--- config.mk ---
export PLATFORM = ihp-sg13g2
export DESIGN_NAME = multi_phase_signal_ctrl
export DESIGN_NICKNAME = d
export VERILOG_FILES = /design/src/rtl/sig_ctrl_pkg.sv /design/src/rtl/rr_phase_arbiter.sv /design/src/rtl/multi_phase_signal_ctrl.sv
export SDC_FILE = /design/constraint.sdc
export NUM_CORES = 1
export LEC_CHECK = 0
export BUFFER_PORTS_ARGS = -buffer_cell sg13g2_buf_4
export CORE_MARGIN = 25
export CORE_UTILIZATION = 50
export CTS_CLUSTER_DIAMETER = 150
export DETAILED_ROUTE_END_ITERATION = 10
export PLACE_DENSITY = 0.82
export RECOVER_POWER = 50
export SLEW_MARGIN = 40
export SYNTH_ARGS = -nofsm -noshare
export SYNTH_HDL_FRONTEND = slang
export SYNTH_SLANG_ARGS = --single-unit
export TNS_END_PERCENT = 100
--- constraint.sdc ---
create_clock -name clk -period 1.4 [get_ports clk]
set_clock_uncertainty 0.05 [all_clocks]
set_input_delay 0.07 -clock clk [delete_from_list [all_inputs] [get_ports clk]]
set_output_delay 0.07 -clock clk [all_outputs]
set_load 0.01 [all_outputs]
--- src/rtl/sig_ctrl_pkg.sv ---
// ----------------------------------------------------------------------------
// sig_ctrl_pkg
//   Shared types and constants for the multi-phase signal controller family.
//   - state_t   : controller state (GREEN, YELLOW, ALLRED, FLASH)
//   - L_*       : per-phase lamp encodings, {R,Y,G}
//   - ph_width  : width of a phase index, never less than 1 bit
// ----------------------------------------------------------------------------
package sig_ctrl_pkg;

    typedef enum logic [1:0] {
        GREEN  = 2'd0,
        YELLOW = 2'd1,
        ALLRED = 2'd2,
        FLASH  = 2'd3
    } state_t;

    localparam logic [2:0] L_RED = 3'b100;
    localparam logic [2:0] L_YEL = 3'b010;
    localparam logic [2:0] L_GRN = 3'b001;
    localparam logic [2:0] L_OFF = 3'b000;

    function automatic int ph_width(input int n);
        return (n > 2) ? $clog2(n) : 1;
    endfunction

endpackage

--- src/rtl/rr_phase_arbiter.sv ---
// ----------------------------------------------------------------------------
// rr_phase_arbiter
//   Purely combinational round-robin search. Starting at last+1 and wrapping,
//   returns the first phase whose request bit is set. The phase named by
//   'last' is considered only after every other phase.
// Ports
//   req    in   N      per-phase request bits
//   last   in   PH_W   phase most recently served
//   grant  out  PH_W   index of the selected phase (= last when nothing set)
//   valid  out  1      at least one request bit is set
// ----------------------------------------------------------------------------
module rr_phase_arbiter
    import sig_ctrl_pkg::*;
#(
    parameter int N    = 4,
    parameter int PH_W = ph_width(N)
) (
    input  logic [N-1:0]    req,
    input  logic [PH_W-1:0] last,
    output logic [PH_W-1:0] grant,
    output logic            valid
);

    // Walk from the farthest candidate back to the nearest so the last hit,
    // which is the one kept, is the closest phase after 'last'.
    always_comb begin
        // NOTE: defaults first so every path drives the outputs; no latch.
        grant = last;
        valid = 1'b0;
        for (int i = N; i >= 1; i--) begin
            if (req[PH_W'((int'(last) + i) % N)]) begin
                grant = PH_W'((int'(last) + i) % N);
                valid = 1'b1;
            end
        end
    end

endmodule

--- src/rtl/multi_phase_signal_ctrl.sv ---
// ----------------------------------------------------------------------------
// multi_phase_signal_ctrl
//   N-phase demand-actuated intersection controller. Each phase runs
//   green -> yellow -> all-red. Green honours a minimum, extends while the
//   active phase keeps calling, gaps out or maxes out against latched demand
//   from other phases, and rests when nobody else is waiting. A flash request
//   clears through yellow/all-red into flashing yellow on every phase.
// Ports
//   clk           in   1             clock
//   reset         in   1             asynchronous, active-high
//   demand        in   NUM_PHASES    per-phase vehicle detect (level or pulse)
//   flash_req     in   1             request flashing-yellow mode
//   lights        out  3*NUM_PHASES  phase p at [3p+2:3p] = {R,Y,G}
//   active_phase  out  PH_W          phase currently / last served
//   phase_start   out  1             pulse in the first green cycle of a phase
// ----------------------------------------------------------------------------
module multi_phase_signal_ctrl
    import sig_ctrl_pkg::*;
#(
    parameter int  NUM_PHASES = 4,
    parameter int  CNT_W      = 8,
    parameter int  GREEN_MIN  = 8,
    parameter int  GREEN_MAX  = 24,
    parameter int  YELLOW_T   = 3,
    parameter int  ALLRED_T   = 1,
    parameter int  FLASH_T    = 4,
    localparam int PH_W       = ph_width(NUM_PHASES)
) (
    input  logic                    clk,
    input  logic                    reset,
    input  logic [NUM_PHASES-1:0]   demand,
    input  logic                    flash_req,
    output logic [3*NUM_PHASES-1:0] lights,
    output logic [PH_W-1:0]         active_phase,
    output logic                    phase_start
);

    // Terminal timer values: a state of length D ends when the timer is D-1.
    localparam logic [CNT_W-1:0] T_GMIN = CNT_W'(GREEN_MIN - 1);
    localparam logic [CNT_W-1:0] T_GMAX = CNT_W'(GREEN_MAX - 1);
    localparam logic [CNT_W-1:0] T_YEL  = CNT_W'(YELLOW_T - 1);
    localparam logic [CNT_W-1:0] T_AR   = CNT_W'(ALLRED_T - 1);
    localparam logic [CNT_W-1:0] T_FL   = CNT_W'(FLASH_T - 1);

    state_t                  r_state;
    state_t                  w_state_nxt;
    logic [CNT_W-1:0]        r_timer;
    logic [CNT_W-1:0]        w_timer_nxt;
    logic [PH_W-1:0]         r_active;
    logic [PH_W-1:0]         r_next;
    logic [PH_W-1:0]         w_grant;
    logic [PH_W-1:0]         w_active_inc;
    logic [NUM_PHASES-1:0]   r_dlat;
    logic [NUM_PHASES-1:0]   w_dlat_nxt;
    logic [NUM_PHASES-1:0]   w_active_oh;
    logic [NUM_PHASES-1:0]   w_next_oh;
    logic                    r_flash_tog;
    logic                    r_phase_start;
    logic                    w_grant_valid;
    logic                    w_other;
    logic                    w_dem_active;
    logic                    w_green_exit;
    logic                    w_state_chg;
    logic                    w_enter_yellow;
    logic                    w_enter_green;
    logic                    w_leave_flash;
    logic                    w_flash_wrap;

    rr_phase_arbiter #(
        .N    (NUM_PHASES),
        .PH_W (PH_W)
    ) u_arb (
        .req   (r_dlat),
        .last  (r_active),
        .grant (w_grant),
        .valid (w_grant_valid)
    );

    assign w_active_oh  = NUM_PHASES'(1) << r_active;
    assign w_next_oh    = NUM_PHASES'(1) << r_next;
    assign w_other      = |(r_dlat & ~w_active_oh);
    assign w_dem_active = |(demand & w_active_oh);
    assign w_active_inc = (r_active == PH_W'(NUM_PHASES - 1)) ? '0 : r_active + 1'b1;

    // Flash pre-empts the minimum; otherwise green only yields to waiting
    // demand, by gap-out (no call on the active phase) or by max-out.
    assign w_green_exit = flash_req ||
                          (w_other && (((r_timer >= T_GMIN) && !w_dem_active) ||
                                       (r_timer == T_GMAX)));

    // ---------------- FSM: state register ----------------
    always_ff @(posedge clk or posedge reset) begin
        if (reset) r_state <= GREEN;
        else       r_state <= w_state_nxt;
    end

    // ---------------- FSM: next state ----------------
    always_comb begin
        w_state_nxt = r_state;
        case (r_state)
            GREEN:   if (w_green_exit)       w_state_nxt = YELLOW;
            YELLOW:  if (r_timer == T_YEL)   w_state_nxt = ALLRED;
            ALLRED:  if (r_timer == T_AR)    w_state_nxt = flash_req ? FLASH : GREEN;
            FLASH:   if (!flash_req)         w_state_nxt = ALLRED;
            default:                         w_state_nxt = GREEN;
        endcase
    end

    assign w_state_chg    = (w_state_nxt != r_state);
    assign w_enter_yellow = (r_state == GREEN)  && (w_state_nxt == YELLOW);
    assign w_enter_green  = (r_state == ALLRED) && (w_state_nxt == GREEN);
    assign w_leave_flash  = (r_state == FLASH)  && (w_state_nxt == ALLRED);
    assign w_flash_wrap   = (r_state == FLASH)  && (r_timer == T_FL) && !w_state_chg;

    // Timer: cleared on any state change; saturates in green, wraps per flash
    // half-period, and in yellow/all-red simply counts to its exit value.
    always_comb begin
        w_timer_nxt = r_timer + 1'b1;
        if (w_state_chg)
            w_timer_nxt = '0;
        else if ((r_state == GREEN) && (r_timer == T_GMAX))
            w_timer_nxt = r_timer;
        else if (w_flash_wrap)
            w_timer_nxt = '0;
    end

    // Demand latch: the active phase's own call during green is extension
    // only. The phase being granted green is cleared on that edge, and any
    // call arriving in that same cycle is dropped with it.
    always_comb begin
        w_dlat_nxt = r_dlat | (demand & ~((r_state == GREEN) ? w_active_oh : '0));
        if (w_enter_green)
            w_dlat_nxt = w_dlat_nxt & ~w_next_oh;
    end

    // ---------------- datapath registers ----------------
    always_ff @(posedge clk or posedge reset) begin
        if (reset) begin
            r_timer       <= '0;
            r_active      <= '0;
            r_next        <= '0;
            r_dlat        <= '0;
            r_flash_tog   <= 1'b0;
            r_phase_start <= 1'b0;
        end else begin
            // NOTE: non-blocking assignments so every register samples pre-edge values.
            r_timer       <= w_timer_nxt;
            r_dlat        <= w_dlat_nxt;
            r_phase_start <= w_enter_green;
            // Successor chosen at yellow entry; with no demand (flash exit) step on.
            if (w_enter_yellow)
                r_next <= w_grant_valid ? w_grant : w_active_inc;
            else if (w_leave_flash)
                r_next <= '0;
            if (w_enter_green)
                r_active <= r_next;
            if (w_state_chg)
                r_flash_tog <= 1'b0;
            else if (w_flash_wrap)
                r_flash_tog <= ~r_flash_tog;
        end
    end

    // ---------------- FSM: output decode ----------------
    always_comb begin
        lights = '0;
        for (int p = 0; p < NUM_PHASES; p++) begin
            case (r_state)
                GREEN:   lights[3*p +: 3] = (PH_W'(p) == r_active) ? L_GRN : L_RED;
                YELLOW:  lights[3*p +: 3] = (PH_W'(p) == r_active) ? L_YEL : L_RED;
                FLASH:   lights[3*p +: 3] = r_flash_tog ? L_OFF : L_YEL;
                default: lights[3*p +: 3] = L_RED;
            endcase
        end
    end

    assign active_phase = r_active;
    assign phase_start  = r_phase_start;

endmodule
==> flow_summary.yaml, run 1 <==
sta:
  maxSlewHeadroom_pct: 89.5
  setup_slack_ns: 0.0241
  fin_hold_ws_ns: 0.0241
  max_freq_mhz: 727
  period_share_pct: 98.3
  rsz0062_at_grt: "true"
  setup_viol: 0
  slew_violations: 0
  drv_fanout: 0
  fin_crit_ns: 1.38
  worstMarginPinSlew_ns: 0.263
  setup_tns_ns: 0
  hold_viol_final: 0
logic_synthesis:
  ys.warnings.count: 1
  syn_avg_cell_area_um2: 14.4
  synth-seq-cells: 20
  synth_fp_nets: 181
  syn_area_mm2: 0.00250
  ys_seq_area_share_pct: 39.2
  syn_inst: 174
  synth_area_leaders: "dfrbpq_1 39%, o21ai_1 7.6%, nor2_1 6.1%"
  synth_top_area_cell: "dfrbpq_1"
  ys_types: 33
  synth_top_area_share_pct: 39.2
worst_setup_path:
  crit_slowest_cell: "or4_2"
  end_kind: "register"
  slowest_delay_ns: 0.24
  arrival_ns: 1.40
  path_cells: "or4_2, o21ai_1, nand4_1, buf_2, buf_2, o21ai_1, buf_4, nor2_1"
  crit_family: "simple AND/OR/NAND/NOR gates"
  critPathRequiredTime_ns: 1.42
  start_kind: "register"
  path_class: "register to register"
  crit_fanout: 8
  crit_buf_inv: 3
final_layout:
  num-fill-cells: 257
  nNetsFinal: 232
  area_delta_synth_final_pct: 21.0
  n_antenna_cell: 0
  drive_gt1_share_pct: 17.5
  final_cell_area_mm2: 0.00302
cts:
  cts.clk_slew.worst_paths_ns: 0.04
  htree_levels: 2
  insertion_delay_ns: 0.19
  cts_hold_buf: 0
  tritoncts: "built"
  cts_made_buffers: 5
  root_buffer: "buf_4"
  cts_buffer_depth: 2
  cts.sinks: 20
pwr:
  p_sw_w: 0.000953
  peakVddDrop_mv: 9.32
  pwr-share-comb_pct: 52.4
  p_leak_nw: 126
  p_total_w: 0.00272
  power_density_mw_per_mm2: 898
  internal_power_w: 0.00176
  clockPowerShare_pct: 9.6
  seqPwrFrac_pct: 38.0
  p_sw_share_pct: 35.1
floorplanning:
  die_h_um: 121
  die_w_um: 121
  core_area_mm2: 0.00477
  row_count: 18
  die_area_mm2: 0.0146
  tap_cells: 0
  start_util_pct: 52.4
  io_pins: 22
place:
  dp_hpwl_mm: 4.34
  place_ws_ns: -0.140
  io_buffers: 21
  place_congestion: 0.502
  dpl_cell_area_mm2: 0.00288
global_route:
  grt_max_degree: 9
  grt_first_pass_wirelength_mm: 8.62
  grt_util_all_layers_pct: 5.32
  grt_pass1_vias: 1372
  overflow: 0
  antenna_found_initial: 0
detailed_routing:
  ant_nets: 0
  drt-pass1-iter-count: 4
  route.detailed.drc: 0
  totalWireLength_mm: 5.46
  first_iter_violations: 146
  vias: 1446
  viasPerCell: 6.48
  wl_per_cell_um: 24.5
outcome:
  status: "finished, final reports clean"
hold_path:
  hold_path_class: "input pin to register"
flow_run:
  max_cap_viol_count: 0
-- synthesized netlist by cell type --
library cell	number
nand2_2	1
buf_8	1
nand3b_1	1
inv_1	12
or4_1	1
or3_1	1
nand2b_1	7
mux2_1	2
and2_1	7
nor2b_1	4
dfrbpq_1	20
nor4_1	2
or2_1	5
buf_1	4
buf_2	1
nand4_1	3
and3_1	1
xnor2_1	1
nor4_2	2
nand3_1	5
a21o_1	3
or4_2	3
nor2_1	21
a22oi_1	10
a21oi_1	7
xor2_1	5
nand2_1	14
a221oi_1	3
nor3_2	1
mux4_1	1
o21ai_1	21
buf_4	3
nor3_1	1
-- cell families (layout without fill, tap and decap cells) --
| kind of cell | after synthesis | after routing | synth area share, % |
|---|---|---|---|
| compound gates | 44 | 44 | 17.8 |
| flops | 20 | 20 | 39.2 |
| buf+inv | 21 | 70 | 6.82 |
| xor+xnor | 6 | 6 | 3.48 |
| mux | 3 | 3 | 2.98 |
| simple gates | 80 | 80 | 29.8 |
-- per-stage QoR --
step / std cells / util (%)
finish: 223 / 63.4
global placement: 211 / 60.4
detailed placement: 211 / 60.4
CTS: 219 / 62.4
floorplan: 174 / -
global route: 223 / 63.4
-- power by group through the flow --
stage,clock network (W),registers (W),logic [W]
6_report,0.000261,0.00103,0.00142
5_1_grt,0.000285,0.00105,0.00156
4_1_cts,0.000264,0.00103,0.00137
3_5_place_dp,0,0.00104,0.00135
3_3_place_gp,0,0.00103,0.00130
2_1_floorplan,0,0.00104,0.000867
-- area by class of cell --
class | count | area, um^2 | area share (%)
inverters | 12 | 65.3 | 2.16
repair buffers | 53 | 541 | 17.9
multi-input cells | 133 | 1360 | 45.1
flip-flops and latches | 20 | 983 | 32.5
clock buffers | 5 | 72.6 | 2.40
-- worst reg2reg max path, delay by kind of cell (launching register included) --
family	cells	stage delay [ns]
compound gates	2	0.25
buf+inv	3	0.35
flops	1	0.20
simple gates	3	0.42
-- layer usage --
| metal | wire [um] | track usage (%) | share of wire (%) | up-vias |
|---|---|---|---|---|
| Metal5 | 0 | 0 | 0 | - |
| Metal1 | - | - | - | 729 |
| Metal2 | 3170 | 15.3 | 58 | 648 |
| Metal4 | 310 | 0.0986 | 5.7 | 0 |
| Metal3 | 1980 | 6.94 | 36 | 69 |
-- path summary, 6_finish.rpt --
check	start	to	slack, ns	cells after the start
max	r_timer[7]	r_timer[5]	0.02	8
min	demand[0]	r_dlat[0]	0.02	3
max reg2reg	r_timer[7]	r_timer[5]	0.02	8
min reg2reg	r_next[1]	active_phase[1]	0.28	2
max in group asynchronous	reset	r_timer[3]	0.68	3
min in group asynchronous	reset	r_timer[4]	0.33	2
-- what timing repair did --
action                     4_1_cts  5_1_grt
setup buffers                    3        4
pin swaps                        2        7
setup endpoints to repair        9       13
resized for setup                0        8
-- sequential cells by signal (all words and copies together) (netlist names) --
name          cells
r_state           2
active_phase      2
r_timer           8
r_flash_tog       1
r_next            2
phase_start       1
r_dlat            4
-- layout by cell type (no fill, tap or decap), drive strengths merged, types with 7 or more instances in the layout --
cell    count
buf        56
o21ai      21
nor2       21
dfrbpq     20
nand2      15
inv        12
a22oi      10
nand2b      7
a21oi       7
and2        7
(Power assumes the default switching activity.)
==> run 2: changes to the inputs <==
--- a/config.mk
+++ b/config.mk
@@ -5,6 +5,7 @@
 export SDC_FILE = /design/constraint.sdc
 export NUM_CORES = 1
 export LEC_CHECK = 0
+export ABC_AREA = 1
 export BUFFER_PORTS_ARGS = -buffer_cell sg13g2_buf_4
 export CORE_MARGIN = 25
 export CORE_UTILIZATION = 50
==> flow_summary.yaml, run 2 <==
sta:
  maxSlewHeadroom_pct: 90.4
  fin_hold_ws_ns: 0.0202
  slew_violations: 0
  worstMarginPinSlew_ns: 0.241
  max_freq_mhz: 720
  period_share_pct: 99.2
  fin_crit_ns: 1.39
  drv_fanout: 0
  hold_viol_final: 0
  rsz0062_at_grt: "true"
  setup_tns_ns: 0
  setup_viol: 0
floorplanning:
  tap_cells: 0
  io_pins: 22
  start_util_pct: 53.7
  die_area_mm2: 0.0141
  die_w_um: 119
  die_h_um: 119
  row_count: 17
  core_area_mm2: 0.00438
detailed_routing:
  vias: 1418
  wl_per_cell_um: 22.9
  route.detailed.drc: 0
  totalWireLength_mm: 5.29
  drt-pass1-iter-count: 6
  first_iter_violations: 136
  ant_nets: 0
  viasPerCell: 6.14
  wl_metal3_mm: 1.95
  wl_metal2_mm: 3.05
  dr_wl_metal4_um: 280
global_route:
  grt_max_degree: 9
  antenna_found_initial: 0
  grt_pass1_vias: 1258
  grt_first_pass_wirelength_mm: 8.04
  grt_util_all_layers_pct: 5.18
  overflow: 0
final_layout:
  largestRegisters: "r_timer (8), r_dlat (4)"
  largest_reg_flops: 8
  area_delta_synth_final_pct: 24.7
  multi_input_area_mm2: 0.00122
  drive_gt1_share_pct: 22.5
  final_common_cell: "inv_1"
  layout_common_cells: "27 x inv_1, 26 x nand2_1, 23 x buf_1"
  n_antenna_cell: 0
  nNetsFinal: 240
  largest_register: "r_timer"
  seq_area_um2: 994
  num-fill-cells: 228
logic_synthesis:
  syn_inst: 180
  synthTopCellsByCount: "29 x inv_1, 29 x nand2_1, 20 x dfrbpq_1, 19 x o21ai_1, 18 x nor2_1"
  ys.warnings.count: 1
  synth_top_area_cell: "dfrbpq_1"
  ys_seq_area_share_pct: 41.6
  synth_area_leaders: "dfrbpq_1 42%, nand2_1 8.9%, o21ai_1 7.3%"
  ys_types: 23
  ys.flop_type: "dfrbpq_1"
  synth-seq-cells: 20
  synth_fp_nets: 187
  syn_area_mm2: 0.00235
  syn_avg_cell_area_um2: 13.1
  synth_top_area_share_pct: 41.6
place:
  place_congestion: 0.542
  io_buffers: 21
  dp_hpwl_mm: 4.13
cts:
  cts.sinks: 20
  cts_buffer_depth: 2
  cts_made_buffers: 5
  htree_levels: 2
  cts_hold_buf: 0
  root_buffer: "buf_2"
  insertion_delay_ns: 0.20
  tritoncts: "built"
  cts.clk_slew.worst_paths_ns: 0.06
worst_setup_path:
  arrival_ns: 1.41
  crit_slowest_cell: "nand3_1"
  end_kind: "register"
  start_kind: "register"
  crit_buf_inv: 1
  path_class: "register to register"
  crit_fanout: 4
  critPathRequiredTime_ns: 1.43
  path_cells: "nor3_2, nand3_1, nor3_2, nand3_1, buf_1, nor2_2, nand2_2, nor2_1, nor2_1"
  slowest_delay_ns: 0.23
  crit_family: "simple AND/OR/NAND/NOR gates"
hold_path:
  hold_path_class: "input pin to register"
pwr:
  peakVddDrop_mv: 9.04
  p_leak_nw: 106
  power_density_mw_per_mm2: 875
flow_run:
  max_cap_viol_count: 0
outcome:
  status: "finished, final reports clean"
run 2: changes by cell type in the layout (fill, tap and decap cells not counted), moves of 6 or more:
cell	before	now
inv_1	12	27
nand2_1	14	26
nor3_1	1	10
a22oi_1	10	2
buf_1	30	23
dfrbpq_1	18	12
dfrbpq_2	2	8
nand3_1	5	11
xnor2_1	1	7
run 2: cell families after synthesis:
group / Yosys count / synth area share (%)
flip-flops: 20 / 41.6
AND/OR/NAND/NOR: 87 / 31.5
XOR/XNOR: 8 / 4.93
multiplexers: 1 / 0.771
AO/OA/AOI/OAI: 34 / 13.4
buffers and inverters: 30 / 7.71
run 2: final cells by class:
| cell class | instances | share of cell area (%) |
|---|---|---|
| sequential | 20 | 33.9 |
| timing repair buffer | 47 | 17.6 |
| inverter | 29 | 5.50 |
| clock buffer | 5 | 1.55 |
| multi-input combinational | 130 | 41.5 |
run 2: power breakdown:
group | internal [W] | switching, W
logic | 0.000569 | 0.000740
registers | 0.000965 | 0.000100
clock network | 0.0000712 | 0.000121
total | 0.00160 | 0.000961
run 2: worst reg2reg max path, stage by stage (launching register included):
cell	delay, ns
dfrbpq_2	0.21
nor3_2	0.11
nand3_1	0.15
nor3_2	0.14
nand3_1	0.23
buf_1	0.13
nor2_2	0.09
nand2_2	0.06
nor2_1	0.07
nor2_1	0.04
run 2: final timing paths:
path	from	end	slack, ns	cells after the start
min reg2reg	r_next[1]	r_dlat[3]	0.30	1
max in group asynchronous	reset	r_timer[2]	0.74	3
min in group asynchronous	reset	r_next[1]	0.25	2
min	demand[0]	r_dlat[0]	0.02	3
max reg2reg	r_timer[3]	r_dlat[2]	0.01	9
max	r_timer[3]	r_dlat[2]	0.01	9
run 2: through the flow:
step,std cells,setup WS [ns],total power [W],util (%),cell area (um^2)
2_1_floorplan,180,0.197,0.00177,-,2350
3_3_place_gp,211,0.0515,0.00223,62.2,2720
3_5_place_dp,211,-0.0147,0.00228,62.2,2720
4_1_cts,218,0.0327,0.00248,63.6,2790
5_1_grt,231,-0.0670,0.00275,67.0,2930
6_report,231,0.0117,0.00257,67.0,2930
run 2: what timing repair did:
| item | in CTS | in global routing |
|---|---|---|
| pin swaps | 1 | 7 |
| setup endpoints to repair | 2 | 15 |
| setup buffers | 2 | 13 |
| gates resized for setup | 2 | 16 |
| cloned | 0 | 0 |
run 2: per-layer routing:
layer   share of wire, %  GRT usage [%]  vias to the layer above
Metal3                37           6.78                       63
Metal4               5.3          0.134                        0
Metal1                 -              -                      706
Metal2                58           14.8                      649
Metal5                 0              0                        -
==> run 3: changes to the inputs <==
--- a/config.mk
+++ b/config.mk
@@ -8,10 +8,10 @@
 export ABC_AREA = 1
 export BUFFER_PORTS_ARGS = -buffer_cell sg13g2_buf_4
 export CORE_MARGIN = 25
-export CORE_UTILIZATION = 50
+export CORE_UTILIZATION = 55
 export CTS_CLUSTER_DIAMETER = 150
 export DETAILED_ROUTE_END_ITERATION = 10
-export PLACE_DENSITY = 0.82
+export PLACE_DENSITY = 0.89
 export RECOVER_POWER = 50
 export SLEW_MARGIN = 40
 export SYNTH_ARGS = -nofsm -noshare
==> flow_summary.yaml, run 3 (synthesis results as in run 2) <==
place:
  place_congestion: 0.498
  dpl_cell_area_mm2: 0.00271
  dp_hpwl_mm: 4.12
  io_buffers: 21
worst_setup_path:
  slowest_delay_ns: 0.23
  path_class: "register to register"
  start_kind: "register"
  path_cells: "nor3_2, nand3_1, nor3_2, nand3_1, nor2_2, nor2_1, nand2_2, buf_4, nor3_1"
  crit_fanout: 8
  crit_buf_inv: 1
  end_kind: "register"
  arrival_ns: 1.38
  crit_slowest_cell: "nand3_1"
  crit_family: "simple AND/OR/NAND/NOR gates"
  critPathRequiredTime_ns: 1.42
pwr:
  p_leak_nw: 80.6
  p_total_w: 0.00262
  power_density_mw_per_mm2: 894
  peakVddDrop_mv: 10.9
final_layout:
  area_delta_synth_final_pct: 24.4
  largest_register: "r_timer"
  drive_gt1_share_pct: 24.3
  largest_reg_flops: 8
  final_common_cell: "inv_1"
  num-fill-cells: 189
  n_antenna_cell: 0
  final_util_pct: 74.7
  largestRegisters: "r_timer (8), r_dlat (4)"
  layout_common_cells: "28 x inv_1, 25 x nand2_1, 23 x buf_4"
  nNetsFinal: 235
  final_cell_area_mm2: 0.00293
detailed_routing:
  route.detailed.drc: 0
  ant_nets: 0
  totalWireLength_mm: 5.31
  vias: 1371
  first_iter_violations: 139
  viasPerCell: 6.07
  drt-pass1-iter-count: 4
  wl_per_cell_um: 23.5
global_route:
  grt_util_all_layers_pct: 5.32
  grt_pass1_vias: 1290
  grt_first_pass_wirelength_mm: 8.08
  grt_max_degree: 9
  overflow: 0
  antenna_found_initial: 0
cts:
  insertion_delay_ns: 0.20
  cts_buffer_depth: 2
  htree_levels: 2
  cts_hold_buf: 0
  root_buffer: "buf_2"
  cts.sinks: 20
  cts_made_buffers: 5
  cts.clk_slew.worst_paths_ns: 0.07
  tritoncts: "built"
sta:
  slew_violations: 0
  max_freq_mhz: 738
  setup_viol: 0
  worstMarginPinSlew_ns: 0.246
  fin_hold_ws_ns: 0.0275
  fin_crit_ns: 1.36
  hold_viol_final: 0
  rsz0062_at_grt: "true"
  maxSlewHeadroom_pct: 90.2
  drv_fanout: 0
  period_share_pct: 96.8
floorplanning:
  start_util_pct: 60.0
  die_h_um: 115
  io_pins: 22
  core_area_mm2: 0.00392
  die_area_mm2: 0.0133
  tap_cells: 0
  row_count: 16
  die_w_um: 115
hold_path:
  hold_path_class: "input pin to register"
outcome:
  status: "finished, final reports clean"
flow_run:
  max_cap_viol_count: 0
-- run 3: stage by stage --
step           setup TNS, ns  setup slack, ns  instances
3_5_place_dp        -0.00802         -0.00802        209
5_1_grt               -0.371          -0.0516        226
2_1_floorplan              0            0.197        180
4_1_cts                    0         0.000619        214
3_3_place_gp               0           0.0543        209
6_report                   0           0.0446        226
-- run 3: worst reg2reg max path: stages, from the launching register on --
cell      delay (ns)
dfrbpq_1        0.21
nor3_2          0.11
nand3_1         0.14
nor3_2          0.13
nand3_1         0.23
nor2_2          0.11
nor2_1          0.05
nand2_2         0.05
buf_4           0.12
nor3_1          0.05
-- run 3: area by class of cell --
type	count	area [um^2]	share of cell area [%]
Clock buffer	5	45.4	1.55
Sequential cell	20	989	33.8
Inverter	29	160	5.46
Multi-Input combinational cell	130	1240	42.2
Timing Repair Buffer	42	497	17.0
-- run 3: power breakdown --
part / internal [W] / switching, W
clock: 0.0000712 / 0.000120
sequential: 0.000961 / 0.000102
combinational: 0.000591 / 0.000771
-- run 3: per-layer routing --
metal / GRT usage, % / vias to the layer above / routed length [um]
Metal3: 6.97 / 45 / 1920
Metal2: 15.0 / 634 / 3170
Metal4: 0.339 / 0 / 216
Metal1: - / 692 / -
Metal5: 0 / - / 0
-- run 3: path summary, 6_finish.rpt --
kind                             from              end  slack (ns)  cells after the start
setup / recovery           r_timer[3]       r_timer[5]        0.04                      9
hold / removal              demand[0]        r_dlat[0]        0.03                      3
setup reg to reg           r_timer[3]       r_timer[5]        0.04                      9
hold reg to reg             r_next[1]  active_phase[1]        0.28                      2
max in group asynchronous       reset  active_phase[0]        0.72                      3
min in group asynchronous       reset        r_next[1]        0.25                      2
-- run 3: timing repair --
item | 4_1_cts | 5_1_grt
setup endpoints to repair | 2 | 14
setup buffers | 0 | 12
cloned | 0 | 0
resized for setup | 2 | 17
pin swaps | 1 | 6
